[src/rtl/ms_fpu_mul_div.sv]
// Iterative mantissa multiplier/divider serving the FPU MulDiv request interface.
// Shift-add multiply at CMulBitsPerClk bits per step; restoring divide at 1 bit per step.
module ms_fpu_mul_div #(
  parameter int CMulBitsPerClk = 1
) (
  input  logic        AClkH,
  input  logic        AResetH,
  input  logic        AClkHEn,
  input  logic [31:0] AMulDivDataS,
  input  logic [31:0] AMulDivDataD,
  input  logic [1:0]  AMulDivStart,
  output logic [31:0] AMulDivDataH,
  output logic [31:0] AMulDivDataR,
  output logic        AMulDivWrEn
);

  localparam int MulSteps = 24 / CMulBitsPerClk;
  localparam logic [4:0] MulCntInit = 5'(MulSteps - 1);
  localparam logic [4:0] DivCntInit = 5'd28;

  typedef enum logic [1:0] {IDLE, MUL, DIV, DONE} state_t;

  state_t      state, state_nxt;
  logic [23:0] ms;
  logic [47:0] mcand, prod, partial;
  logic [23:0] mq;
  logic [25:0] rem, two_s, r_sub;
  logic [28:0] quo;
  logic [4:0]  cnt;
  logic        op_div;
  logic        q_bit;

  logic start_mul, start_div, start_any;
  logic load, step_mul, step_div, commit;

  // Operand bits [31:24] carry exponent/sign fields the FPU handles itself.
  logic unused_hi;
  assign unused_hi = ^{AMulDivDataS[31:24], AMulDivDataD[31:24]};

  assign start_mul = AMulDivStart[0];
  assign start_div = (AMulDivStart == 2'b10);
  assign start_any = start_mul | start_div;

  always_ff @(posedge AClkH) begin
    if (AResetH)      state <= IDLE;
    else if (AClkHEn) state <= state_nxt;
  end

  always_comb begin
    state_nxt = state;
    if (start_any) begin
      state_nxt = start_mul ? MUL : DIV;
    end else begin
      case (state)
        MUL, DIV: if (cnt == 5'd0) state_nxt = DONE;
        DONE:     state_nxt = IDLE;
        default:  state_nxt = IDLE;
      endcase
    end
  end

  // A new start always wins over any in-flight step or pending commit.
  always_comb begin
    load     = start_any;
    step_mul = (state == MUL)  && !start_any;
    step_div = (state == DIV)  && !start_any;
    commit   = (state == DONE) && !start_any;
  end

  always_comb begin
    partial = '0;
    for (int i = 0; i < CMulBitsPerClk; i++) begin
      if (mq[i]) partial = partial + (mcand << i);
    end
  end

  assign two_s = {1'b0, ms, 1'b0};
  assign q_bit = (rem >= two_s);
  assign r_sub = q_bit ? (rem - two_s) : rem;

  always_ff @(posedge AClkH) begin
    if (AResetH) begin
      ms           <= '0;
      mcand        <= '0;
      mq           <= '0;
      prod         <= '0;
      rem          <= '0;
      quo          <= '0;
      cnt          <= '0;
      op_div       <= 1'b0;
      AMulDivDataR <= '0;
      AMulDivDataH <= '0;
      AMulDivWrEn  <= 1'b0;
    end else if (AClkHEn) begin
      AMulDivWrEn <= commit;
      if (load) begin
        ms     <= AMulDivDataS[23:0];
        mcand  <= {24'h0, AMulDivDataS[23:0]};
        mq     <= AMulDivDataD[23:0];
        prod   <= '0;
        rem    <= {2'b00, AMulDivDataD[23:0]};
        quo    <= '0;
        cnt    <= start_mul ? MulCntInit : DivCntInit;
        op_div <= !start_mul;
      end
      if (step_mul) begin
        prod  <= prod + partial;
        mcand <= mcand << CMulBitsPerClk;
        mq    <= mq >> CMulBitsPerClk;
        cnt   <= cnt - 5'd1;
      end
      if (step_div) begin
        quo <= {quo[27:0], q_bit};
        // Final step leaves rem at twice the true remainder; no shift.
        rem <= (cnt == 5'd0) ? r_sub : {r_sub[24:0], 1'b0};
        cnt <= cnt - 5'd1;
      end
      if (commit) begin
        if (!op_div) begin
          AMulDivDataR <= {3'h0, prod[47:19]};
          AMulDivDataH <= {13'h0, prod[18:0]};
        end else if (ms == 24'h0) begin
          AMulDivDataR <= 32'h1FFF_FFFF;
          AMulDivDataH <= '0;
        end else begin
          AMulDivDataR <= {3'h0, quo};
          AMulDivDataH <= {7'h0, rem[25:1]};
        end
      end
    end
  end

endmodule
[config.mk]
export PLATFORM = asap7
export DESIGN_NAME = ms_fpu_mul_div
export DESIGN_NICKNAME = d
export VERILOG_FILES = /design/src/rtl/ms_fpu_mul_div.sv
export SDC_FILE = /design/constraint.sdc
export NUM_CORES = 1
export LEC_CHECK = 0
export ABC_AREA = 1
export ABC_CLOCK_PERIOD_IN_PS = 810
export BUFFER_PORTS_ARGS = -buffer_cell BUFx4_ASAP7_75t_R
export CORE_ASPECT_RATIO = 0.9
export CORE_MARGIN = 1
export CORE_UTILIZATION = 60
export CORNER = TC
export CTS_CLUSTER_DIAMETER = 10
export DETAILED_ROUTE_END_ITERATION = 8
export HOLD_SLACK_MARGIN = 6.0
export PLACE_DENSITY = 0.91
export SLEW_MARGIN = 20
export SYNTH_ARGS = -nofsm -noshare
export SYNTH_HDL_FRONTEND = slang
export SYNTH_SLANG_ARGS = --single-unit
export TNS_END_PERCENT = 5
[constraint.sdc]
# times in ps, capacitances in fF
create_clock -name AClkH -period 810 [get_ports AClkH]
set_input_delay 121.5 -clock AClkH [delete_from_list [all_inputs] [get_ports AClkH]]
set_output_delay 121.5 -clock AClkH [all_outputs]
set_load 5 [all_outputs]
==> metrics.md, run 1 <==
| Metric | Value |
|---|---|
| Status | `completed` |
| Die area | `567 µm²` |
| Total Power | `0.998 mW` |
| Routed vias/inst | `8.27` |
| FF-to-FF path depth | `14` |
| Final hold slack | `62.0 ps` |
| Synth cell types | `42` |
| Simple-gate share of the synthesized area | `24.5%` |
| Slew Viols, Final | `0` |
| Die W | `25.0 µm` |
| Vias in the first global route | `19900` |
| Synthesized instance count | `2492` |
| Worst min-delay path class | `input port to register` |
| Post-synthesis xor/xnor area fraction | `3.56%` |
| Avg Cell Area, Syn | `0.115 µm²` |
| Dpl cells | `2630` |
| Clock sinks | `262` |
| Core box area | `471 µm²` |
| First-pass GRT wire length | `10200 µm` |
| Via Count | `22000` |
| Router iterations before antenna repair | `5` |
| CP Data Arrival Time | `655 ps` |
| Crit path cell chain | `NOR2x1, FAx1, INVx1, NOR2x1, OAI21x1, OAI21x1, AOI21x1, OAI21x1, NOR2x2, INVx1, OAI21x1, NAND3x1, NAND2x1, AOI21x1` |
| Antenna viol nets, final | `0` |
| Slew margin rel. | `23.7%` |
| Clk_skew | `10.7 ps` |
| RSZ-0062 raised after global routing | `false` |
| Sequential fraction of the synthesis area | `26.7%` |
| Critical path class | `register to register` |
| Tightest Pin Transition | `244 ps` |
| Largest family of logic cells by synthesized area | `compound AO/OA/AOI/OAI gates` |
| PortBufs | `107` |
| P per Cell Area | `3330 mW/mm²` |
| # diodes | `0` |
| Worst EP required | `883 ps` |
| Layout Area Growth over Synthesis | `5.09%` |
| Instance count on the critical path | `14` |
| MaxCap Viol Count | `0` |
| GPL Wtd Cong | `0.627` |
| Compound-Gate Fraction of Synth Area | `34.9%` |
| Largest net degree at the start of global routing | `80` |
| Initial Util | `60.7%` |
| Clock latency on the worst-skew pair | `92 ps` |
| Cell area after synthesis | `286 µm²` |
| CP Max Fanout | `45` |
| Share of layout cells above drive strength 1 | `25.5%` |
| Crit path capture type | `register` |
| Grt total ovfl | `0` |
| Clock root buffer | `BUFx8` |
| Commonest non-fill, non-tap cell in the layout | `INVx1` |
| Final WS setup | `229 ps` |
| Fin cells | `2662` |
| Cell taking the most area after synthesis | `DFFHQNx1` |
| Fin Setup TNS | `0 ps` |
| TritonCTS buffer count | `18` |
| Pre-CTS WS | `224 ps` |
| Post-Route WL | `6570 µm` |
| Final worst-path cycle share | `71.8%` |
| Clock Tree Buf Depth | `3` |
| Most frequent cells in the layout | `INVx1, DFFHQNx1, AOI21x1` |
| Most common cell on crit path | `OAI21x1` |
| Min Tclk post-route | `581 ps` |
| Site Rows | `76` |
| Fmax | `1720 MHz` |
| CP bufs+invs | `2` |
| Post-CTS Hold Buffers | `0` |
| Clock transition at the registers of the reported paths | `22 ps` |
| Synth warnings | `1` |
| Fillers | `2162` |
| Worst min-delay path startpoint | `AMulDivDataS[8]` |
| Initial DRC count | `692` |
| CP top delay family | `simple AND/OR/NAND/NOR gates` |
| Leakage | `279 nW` |
| Ys flop type | `DFFHQNx1` |
| Critical Path Start | `ms[0]` |
| Global Route Usage Sum | `13.8%` |
| Adder-Cell Fraction of Synth Area | `0.189%` |
| Slowest-stage cell, CP | `DFFHQNx1` |
| FF+latch count, synth | `262` |
| Crit start category | `register` |
| Reg2reg start | `ms[0]` |
| Ports | `134` |
| Post-CTS setup repair buffer count | `0` |
| Finish-stage setup viols | `0` |
| Die Ht | `22.7 µm` |
| Layout Nets | `2569` |
| Post-synth ARST share | `0%` |
| CTS tree | `done` |
| CP max stage delay | `81 ps` |
| Post-detail-place hpwl | `4920 µm` |
| Residual DRC | `0` |
| PostCTS Resize Cnt | `0` |
| WL/cell | `2.47 µm` |
| Post-synth top area share | `26.7%` |
| Hold depth | `2` |
| Hold Fails Final Rpt | `0` |
| Max VDD drop | `0.00173 V` |
| H-tree depth | `1` |
| Synth area leaders | `DFFHQNx1, AOI21x1, AO21x1` |
## cell families (layout without fill, tap and decap cells)
logic type / after synthesis / after routing
buffers and inverters: 532 / 541
xor gates and xnor gates: 63 / 63
DFF: 262 / 262
adders and majority gates: 3 / 3
and+or+nand+nor: 733 / 733
AOI/OAI and AO/OA: 898 / 898
other: 1 / 10
## state kept, by name, indices dropped and copies added, names as in the netlist, 5 cells and up
register / flops
cnt: 5
quo: 29
rem: 26
ms: 24
mq: 24
AMulDivDataR: 29
AMulDivDataH: 25
prod: 48
mcand: 48
## synthesized netlist by cell type (10+ instances only)
cell type	n
AO221x1	46
NOR3x1	15
XOR2x2	42
BUFx2	130
AOI21x1	232
NAND2x2	40
INVx1	375
NAND2x1	200
OR3x2	10
AO22x1	53
XNOR2x2	17
DFFHQNx1	262
OA21x2	126
OAI21x1	144
NOR2x1	166
NOR2x2	23
OR3x1	42
AND2x2	139
AO21x1	200
OA211x2	61
AND3x1	75
AO32x1	28
## area by class of cell
type	count	area (µm²)	share of cell area [%]
sequential	262	76.4	25.5
tie	10	0.437	0.146
tap	152	4.43	1.48
timing repair buffer	125	12.7	4.24
clock inverter	8	2.32	0.772
clock buffer	24	6.42	2.14
inverter	384	17.0	5.67
multi-input combinational	1697	180	60.1
## per-stage QoR
step	util (%)	instance area (µm²)
finish	63.7	300
global placement	61.8	291
CTS	63.7	300
floorplan	-	286
global route	63.7	300
detailed placement	61.9	291
## worst paths after layout
kind	endpoint	slack, ps
worst min register to register	AMulDivDataR[20]	65
worst max register to register	rem[24]	229
worst min-delay path	ms[8]	62
worst max-delay path	rem[24]	229
## power breakdown
group	switching (mW)	total [mW]	internal (mW)
sequential	0.0151	0.414	0.399
clock	0.165	0.342	0.177
combinational	0.144	0.241	0.0975
total	0.324	0.998	0.674
## layer usage
metal  GRT usage [%]  wire, µm  vias up
M7                 0         0        -
M6                 0         0        0
M5              2.06       155        2
M4              2.80      1040      187
M3              28.1      3170     1939
M2              33.8      2210    11600
M1                 -         -     8284
Power figures use the tool's default switching activity.
==> run 2, diff against run 1 <==
ABC_CLOCK_PERIOD_IN_PS = 540   (was 810)
clock period = 540 ps   (was 810 ps; I/O delays follow)
==> run 2 against run 1 <==
Global-route usage down 0.098 points. Total power increased by 48%. Largest cell class unchanged. Clock skew is 1.9 ps lower. Design area about the same. Cell count barely moved. Sequential power is 50% higher. Critical endpoint is now rem[6]. First-iteration DRC count shrank 8.4%. Wire length down 0.93%. Utilization hardly changed. Clock power rose by 43%.
==> metrics.md, run 2 (synthesis gave the netlist of run 1 again) <==
| Metric | Value |
|---|---|
| Layout Nets | `2575 (+0.23%)` |
| First-pass GRT wire length | `10200 µm (-0.89%)` |
| Commonest non-fill, non-tap cell in the layout | `INVx1` |
| Critical path class | `register to register` |
| Die area | `567 µm² (unchanged)` |
| Final hold slack | `24.7 ps (-37.3 ps)` |
| Clock latency on the worst-skew pair | `88 ps (-4 ps)` |
| Die W | `25.0 µm (unchanged)` |
| Share of layout cells above drive strength 1 | `25.6% (+0.059 points)` |
| Largest registers | `mcand x48, prod x48` |
| Clk_skew | `8.82 ps (-1.90 ps)` |
| Vias in the first global route | `19800 (-0.55%)` |
| MaxCap Viol Count | `0 (unchanged)` |
| Ports | `134 (unchanged)` |
| Layout Area Growth over Synthesis | `5.02% (about the same)` |
| Largest net degree at the start of global routing | `107 (+34%)` |
| GPL Wtd Cong | `0.618 (-1.4%)` |
| CP top delay family | `compound AO/OA/AOI/OAI gates` |
| Die Ht | `22.7 µm (unchanged)` |
| Initial Util | `60.7% (unchanged)` |
| CP max stage delay | `76 ps (-5 ps)` |
| Routed length on M2 | `2220 µm (+0.41%)` |
| Finish-stage setup viols | `0 (unchanged)` |
| Fin Setup TNS | `0 ps (unchanged)` |
| Hold Fails Final Rpt | `0 (unchanged)` |
| Clock Tree Buf Depth | `3 (unchanged)` |
| Routed vias/inst | `8.27 (about the same)` |
| Clk pwr share | `33.1% (-1.2 points)` |
| P per Cell Area | `4920 mW/mm² (+48%)` |
| Fmax | `2050 MHz (+19%)` |
| Worst min-delay path class | `input port to register` |
| CP bufs+invs | `2 (unchanged)` |
| Status | `completed` |
| Sequential Power Share | `42.1% (+0.6 points)` |
| Crit path cell chain | `NOR2x1, FAx1, INVx1, NOR2x1, OAI21x1, OAI21x1, AOI21x1, OAI21x1, NOR2x2, BUFx6f, NAND2x1, OA21x2, AOI21x1, AOI21x1` |
| CP Max Fanout | `36 (-20%)` |
| Router iterations before antenna repair | `4 (-1)` |
| Core box area | `471 µm² (unchanged)` |
| Clock sinks | `262 (unchanged)` |
| Worst EP required | `609 ps (-274 ps)` |
| Slew Viols, Final | `0 (unchanged)` |
| Initial DRC count | `634 (-8.4%)` |
| Pint | `1.01 mW (+50%)` |
| Multi-input combinational cell area | `180 µm² (unchanged)` |
| Final worst-path cycle share | `90.3% (+19 points)` |
| Min Tclk post-route | `488 ps (-93.4 ps)` |
| RSZ-0062 raised after global routing | `false` |
| Antenna viol nets, final | `0 (unchanged)` |
| PostCTS Resize Cnt | `0 (unchanged)` |
| H-tree depth | `1 (unchanged)` |
| Combinational share of power | `24.7% (+0.5 points)` |
| Residual DRC | `0 (unchanged)` |
| M4 Wirelength | `931 µm (-10%)` |
| Top sig layer | `M7` |
| CTS tree | `done` |
| Post-CTS Hold Buffers | `0 (unchanged)` |
| M3 WL post-DR | `3170 µm (+0.16%)` |
| Post-CTS setup repair buffer count | `0 (unchanged)` |
| Max VDD drop | `0.00247 V (+43%)` |
| Grt total ovfl | `0 (unchanged)` |
| Crit start category | `register` |
| WL/cell | `2.44 µm (-1.0%)` |
| FF/Latch Area | `76.4 µm² (unchanged)` |
| Clock transition at the registers of the reported paths | `17 ps (-4 ps)` |
| CP Data Arrival Time | `557 ps (-97 ps)` |
| Tightest Pin Transition | `224 ps (-20.1 ps)` |
| Via Count | `22000 (+0.14%)` |
| Switch Pwr | `0.464 mW (+44%)` |
| Sw frac | `31.5% (-0.94 points)` |
| Fillers | `2146 (-0.74%)` |
| Crit path capture type | `register` |
| Clock root buffer | `BUFx8` |
| Site Rows | `76 (unchanged)` |
| Global Route Usage Sum | `13.7% (-0.098 points)` |
| Leakage | `280 nW (+0.35%)` |
| # diodes | `0 (unchanged)` |
| Post-detail-place hpwl | `4910 µm (about the same)` |
| Post-Route WL | `6510 µm (-0.93%)` |
| Slew margin rel. | `30.0% (+6.3 points)` |
| PortBufs | `107 (unchanged)` |
| Slowest-stage cell, CP | `DFFHQNx1` |
| TritonCTS buffer count | `17 (-1)` |
| Most frequent cells in the layout | `INVx1, DFFHQNx1, AOI21x1` |
## run 2: cell count changes in the layout (fill, tap and decap cells not counted), sizes merged
cell     delta
INV         -2
BUF         +6
CKINVDC     -2
## run 2: cell type report
type | count | share of cell area [%]
Clock buffer | 23 | 2.16
Clock inverter | 4 | 0.399
Inverter | 384 | 5.68
Multi-Input combinational cell | 1697 | 60.1
Sequential cell | 262 | 25.5
Tap cell | 152 | 1.48
Tie cell | 10 | 0.146
Timing Repair Buffer | 132 | 4.53
## run 2: worst register-to-register path, stage by stage (launching register included)
cell	delay [ps]
DFFHQNx1	76
NOR2x1	34
FAx1	48
INVx1	31
NOR2x1	18
OAI21x1	16
OAI21x1	24
AOI21x1	25
OAI21x1	32
NOR2x2	36
BUFx6f	43
NAND2x1	34
OA21x2	28
AOI21x1	12
AOI21x1	16
## run 2: metrics by stage
step / setup WS [ps] / utilization [%] / total power, mW / instance area [µm²] / instances
finish: 52.1 / 63.7 / 1.48 / 300 / 2664
global route: 42.7 / 63.7 / 1.50 / 300 / 2664
CTS: 65.8 / 63.7 / 1.47 / 300 / 2664
detailed placement: 64.6 / 62.1 / 0.998 / 292 / 2637
global placement: 70.8 / 62.0 / 0.992 / 292 / 2635
floorplan: 129 / - / 0.961 / 286 / 2501
## run 2: path summary, 6_finish.rpt
| kind | from | end | slack (ps) | cells after the start |
|---|---|---|---|---|
| worst max-delay path | ms[0] | rem[6] | 52 | 14 |
| worst min register to register | quo[19] | AMulDivDataR[19] | 66 | 2 |
| worst max register to register | ms[0] | rem[6] | 52 | 14 |
| worst min-delay path | AMulDivDataS[4] | ms[4] | 25 | 3 |
## run 2: layer usage
layer / vias to the layer above / global-route usage (%)
M2: 11700 / 32.9
M5: 6 / 2.37
M1: 8290 / -
M7: - / 0.179
M3: 1859 / 27.9
M6: 4 / 0.0770
M4: 175 / 3.03
## run 2: power groups by stage
stage,combinational [mW],clock (mW),sequential (mW)
finish,0.365,0.489,0.621
floorplan,0.325,0,0.635
detailed placement,0.358,0,0.640
global placement,0.353,0,0.639
CTS,0.360,0.487,0.622
global route,0.378,0.504,0.621
==> run 3, diff against run 2 <==
GPL_TIMING_DRIVEN = 0   (was unset)
==> run 3 against run 2 <==
Utilization up 2.0 points. Wire length increased by 14%. Clock power grew 2%. Largest cell class unchanged. Global-route usage increased by 1.9 points. First-iteration DRC count is 25% lower. Flip-flop and latch count did not move. Count of clock-buffer cells in the layout down 1. Highest routed layer is now M6. Total power grew 2.3%. Register-to-register slack barely moved. Maximum frequency decreased by 0.15%. Non-clock buffer count is 122 higher. Die area is the same.
==> metrics.md, run 3 (synthesis gave the netlist of run 1 again) <==
| Metric | Value |
|---|---|
| Status | `completed` |
| Largest net degree at the start of global routing | `24 (-78%)` |
| Grt total ovfl | `0 (unchanged)` |
| PortBufs | `106 (-0.93%)` |
| CTS tree | `done` |
| RSZ-0062 raised after global routing | `false` |
| Die area | `567 µm² (unchanged)` |
| Initial Util | `60.7% (unchanged)` |
| Slew margin rel. | `66.5% (+37 points)` |
| Worst EP required | `610 ps (about the same)` |
| Die W | `25.0 µm (unchanged)` |
| Reg2reg start | `ms[0]` |
| Global Route Usage Sum | `15.6% (+1.9 points)` |
| Crit start category | `register` |
| Clk_skew | `12.1 ps (+3.25 ps)` |
| Finished Cell Area | `309 µm² (+3.2%)` |
| Hold endpoint | `ms[4]` |
| WL/cell | `2.66 µm (+8.9%)` |
| Register-to-register setup slack | `51 ps (about the same)` |
| Most frequent cells in the layout | `INVx1, DFFHQNx1, AOI21x1` |
| Share of layout cells above drive strength 1 | `28.9% (+3.3 points)` |
| Final worst-path cycle share | `90.5% (+0.14 points)` |
| Total Power | `1.51 mW (+2.3%)` |
| TritonCTS buffer count | `18 (+1)` |
| Residual DRC | `0 (unchanged)` |
| MaxCap Viol Count | `0 (unchanged)` |
| Worst min-delay path class | `input port to register` |
| PostCTS Resize Cnt | `0 (unchanged)` |
| Largest registers | `mcand x48, prod x48` |
| Clock sinks | `262 (unchanged)` |
| Fmax | `2050 MHz (-0.15%)` |
| P per Cell Area | `4880 mW/mm² (-0.87%)` |
| # diodes | `0 (unchanged)` |
| Pre-CTS WS | `68.2 ps (+3.62 ps)` |
| CP Data Arrival Time | `559 ps (about the same)` |
| Hold depth | `3 (unchanged)` |
| GPL Wtd Cong | `0.655 (+6.0%)` |
| Site Rows | `76 (unchanged)` |
| Layout Nets | `2698 (+4.8%)` |
| Reg2reg end | `rem[24]` |
| Slew Viols, Final | `0 (unchanged)` |
| Fin Setup TNS | `0 ps (unchanged)` |
| First-pass GRT wire length | `11200 µm (+10%)` |
| Min Tclk post-route | `489 ps (+0.730 ps)` |
| Final WS setup | `51.4 ps (-0.730 ps)` |
| Router iterations before antenna repair | `4 (unchanged)` |
| Vias in the first global route | `20700 (+4.4%)` |
| Post-CTS setup repair buffer count | `0 (unchanged)` |
| Layout Area Growth over Synthesis | `8.34%` |
| Critical path class | `register to register` |
| Crit path capture type | `register` |
| Leakage | `292 nW (+4.3%)` |
| Core box area | `471 µm² (unchanged)` |
| Clock latency on the worst-skew pair | `92 ps (+4 ps)` |
| Max VDD drop | `0.00391 V (+58%)` |
| Hold Fails Final Rpt | `0 (unchanged)` |
| Antenna viol nets, final | `0 (unchanged)` |
| Post-Route WL | `7430 µm (+14%)` |
| CP Max Fanout | `9 (-75%)` |
| Via Count | `23200 (+5.3%)` |
| Tightest Pin Transition | `107 ps (-117 ps)` |
| Placed Area | `301 µm² (+3.1%)` |
| Finish-stage setup viols | `0 (unchanged)` |
| Initial DRC count | `473 (-25%)` |
| Commonest non-fill, non-tap cell in the layout | `INVx1` |
| FF-to-FF path depth | `14 (unchanged)` |
| Ports | `134 (unchanged)` |
| H-tree depth | `1 (unchanged)` |
| Post-detail-place hpwl | `6070 µm (+23%)` |
| Clock transition at the registers of the reported paths | `19 ps (+2 ps)` |
| Die Ht | `22.7 µm (unchanged)` |
| Clock Tree Buf Depth | `3 (unchanged)` |
| Routed vias/inst | `8.32 (+0.50%)` |
| Worst min-delay path startpoint | `AMulDivDataS[4]` |
| Clock root buffer | `BUFx8` |
| Post-CTS Hold Buffers | `0 (unchanged)` |
[run 3: cell count changes in the layout (fill, tap and decap cells not counted), sizes merged]
| cell | previous run | this run |
|---|---|---|
| BUF | 155 | 276 |
| CKINVDC | 3 | 4 |
| INV | 385 | 389 |
[run 3: report_power, final]
part	internal, mW	switching (mW)	total [mW]	leakage, nW
clock network	0.258	0.239	0.497	11.3
logic	0.160	0.232	0.391	223
registers	0.600	0.0207	0.620	58.1
[run 3: critical path, stage by stage, from the launching register on]
cell      delay, ps
DFFHQNx1         83
NOR2x1           36
FAx1             49
INVx1            30
NOR2x1           19
OAI21x1          15
OAI21x1          23
AOI21x1          26
OAI21x1          33
NOR2x2           33
INVx1            42
OAI21x1          27
NAND3x1          20
NAND2x1          13
AOI21x1          13
[run 3: worst max-delay path by stage]
stage / start / cells past startpoint / slack [ps] / end
after floorplan: mq[0] / 15 / 129 / prod[38]
after global placement: mq[0] / 15 / 70 / prod[38]
after detailed placement: mq[0] / 15 / 68 / prod[38]
after CTS: mq[0] / 14 / 67 / prod[30]
after global routing: ms[0] / 14 / 40 / rem[24]
final: ms[0] / 14 / 51 / rem[24]
[run 3: layer usage]
| metal | GRT usage (%) | routed length [µm] |
|---|---|---|
| M2 | 36.9 | 2400 |
| M5 | 2.64 | 221 |
| M4 | 4.33 | 1250 |
| M3 | 32.0 | 3550 |
| M7 | 0 | 0 |
| M6 | 0 | 2 |
[run 3: area by class of cell]
cell class | instances | area (µm²)
plain buffers | 148 | 11.8
clock buffers | 22 | 6.24
clock inverters | 9 | 1.92
fillers | 2218 | 162
inverters | 384 | 16.9
multi-input cells | 1697 | 180
flip-flops and latches | 262 | 76.4
well taps | 152 | 4.43
tie cells | 10 | 0.437
repair buffers | 106 | 10.8
[run 3: per-stage QoR]
stage               utilization [%]  std cells  hold WS (ps)
floorplan                         -       2501          58.8
global placement               64.0       2759          66.1
detailed placement             64.0       2759          66.4
CTS                            65.7       2790          19.4
global route                   65.7       2790          18.5
finish                         65.7       2790          20.1
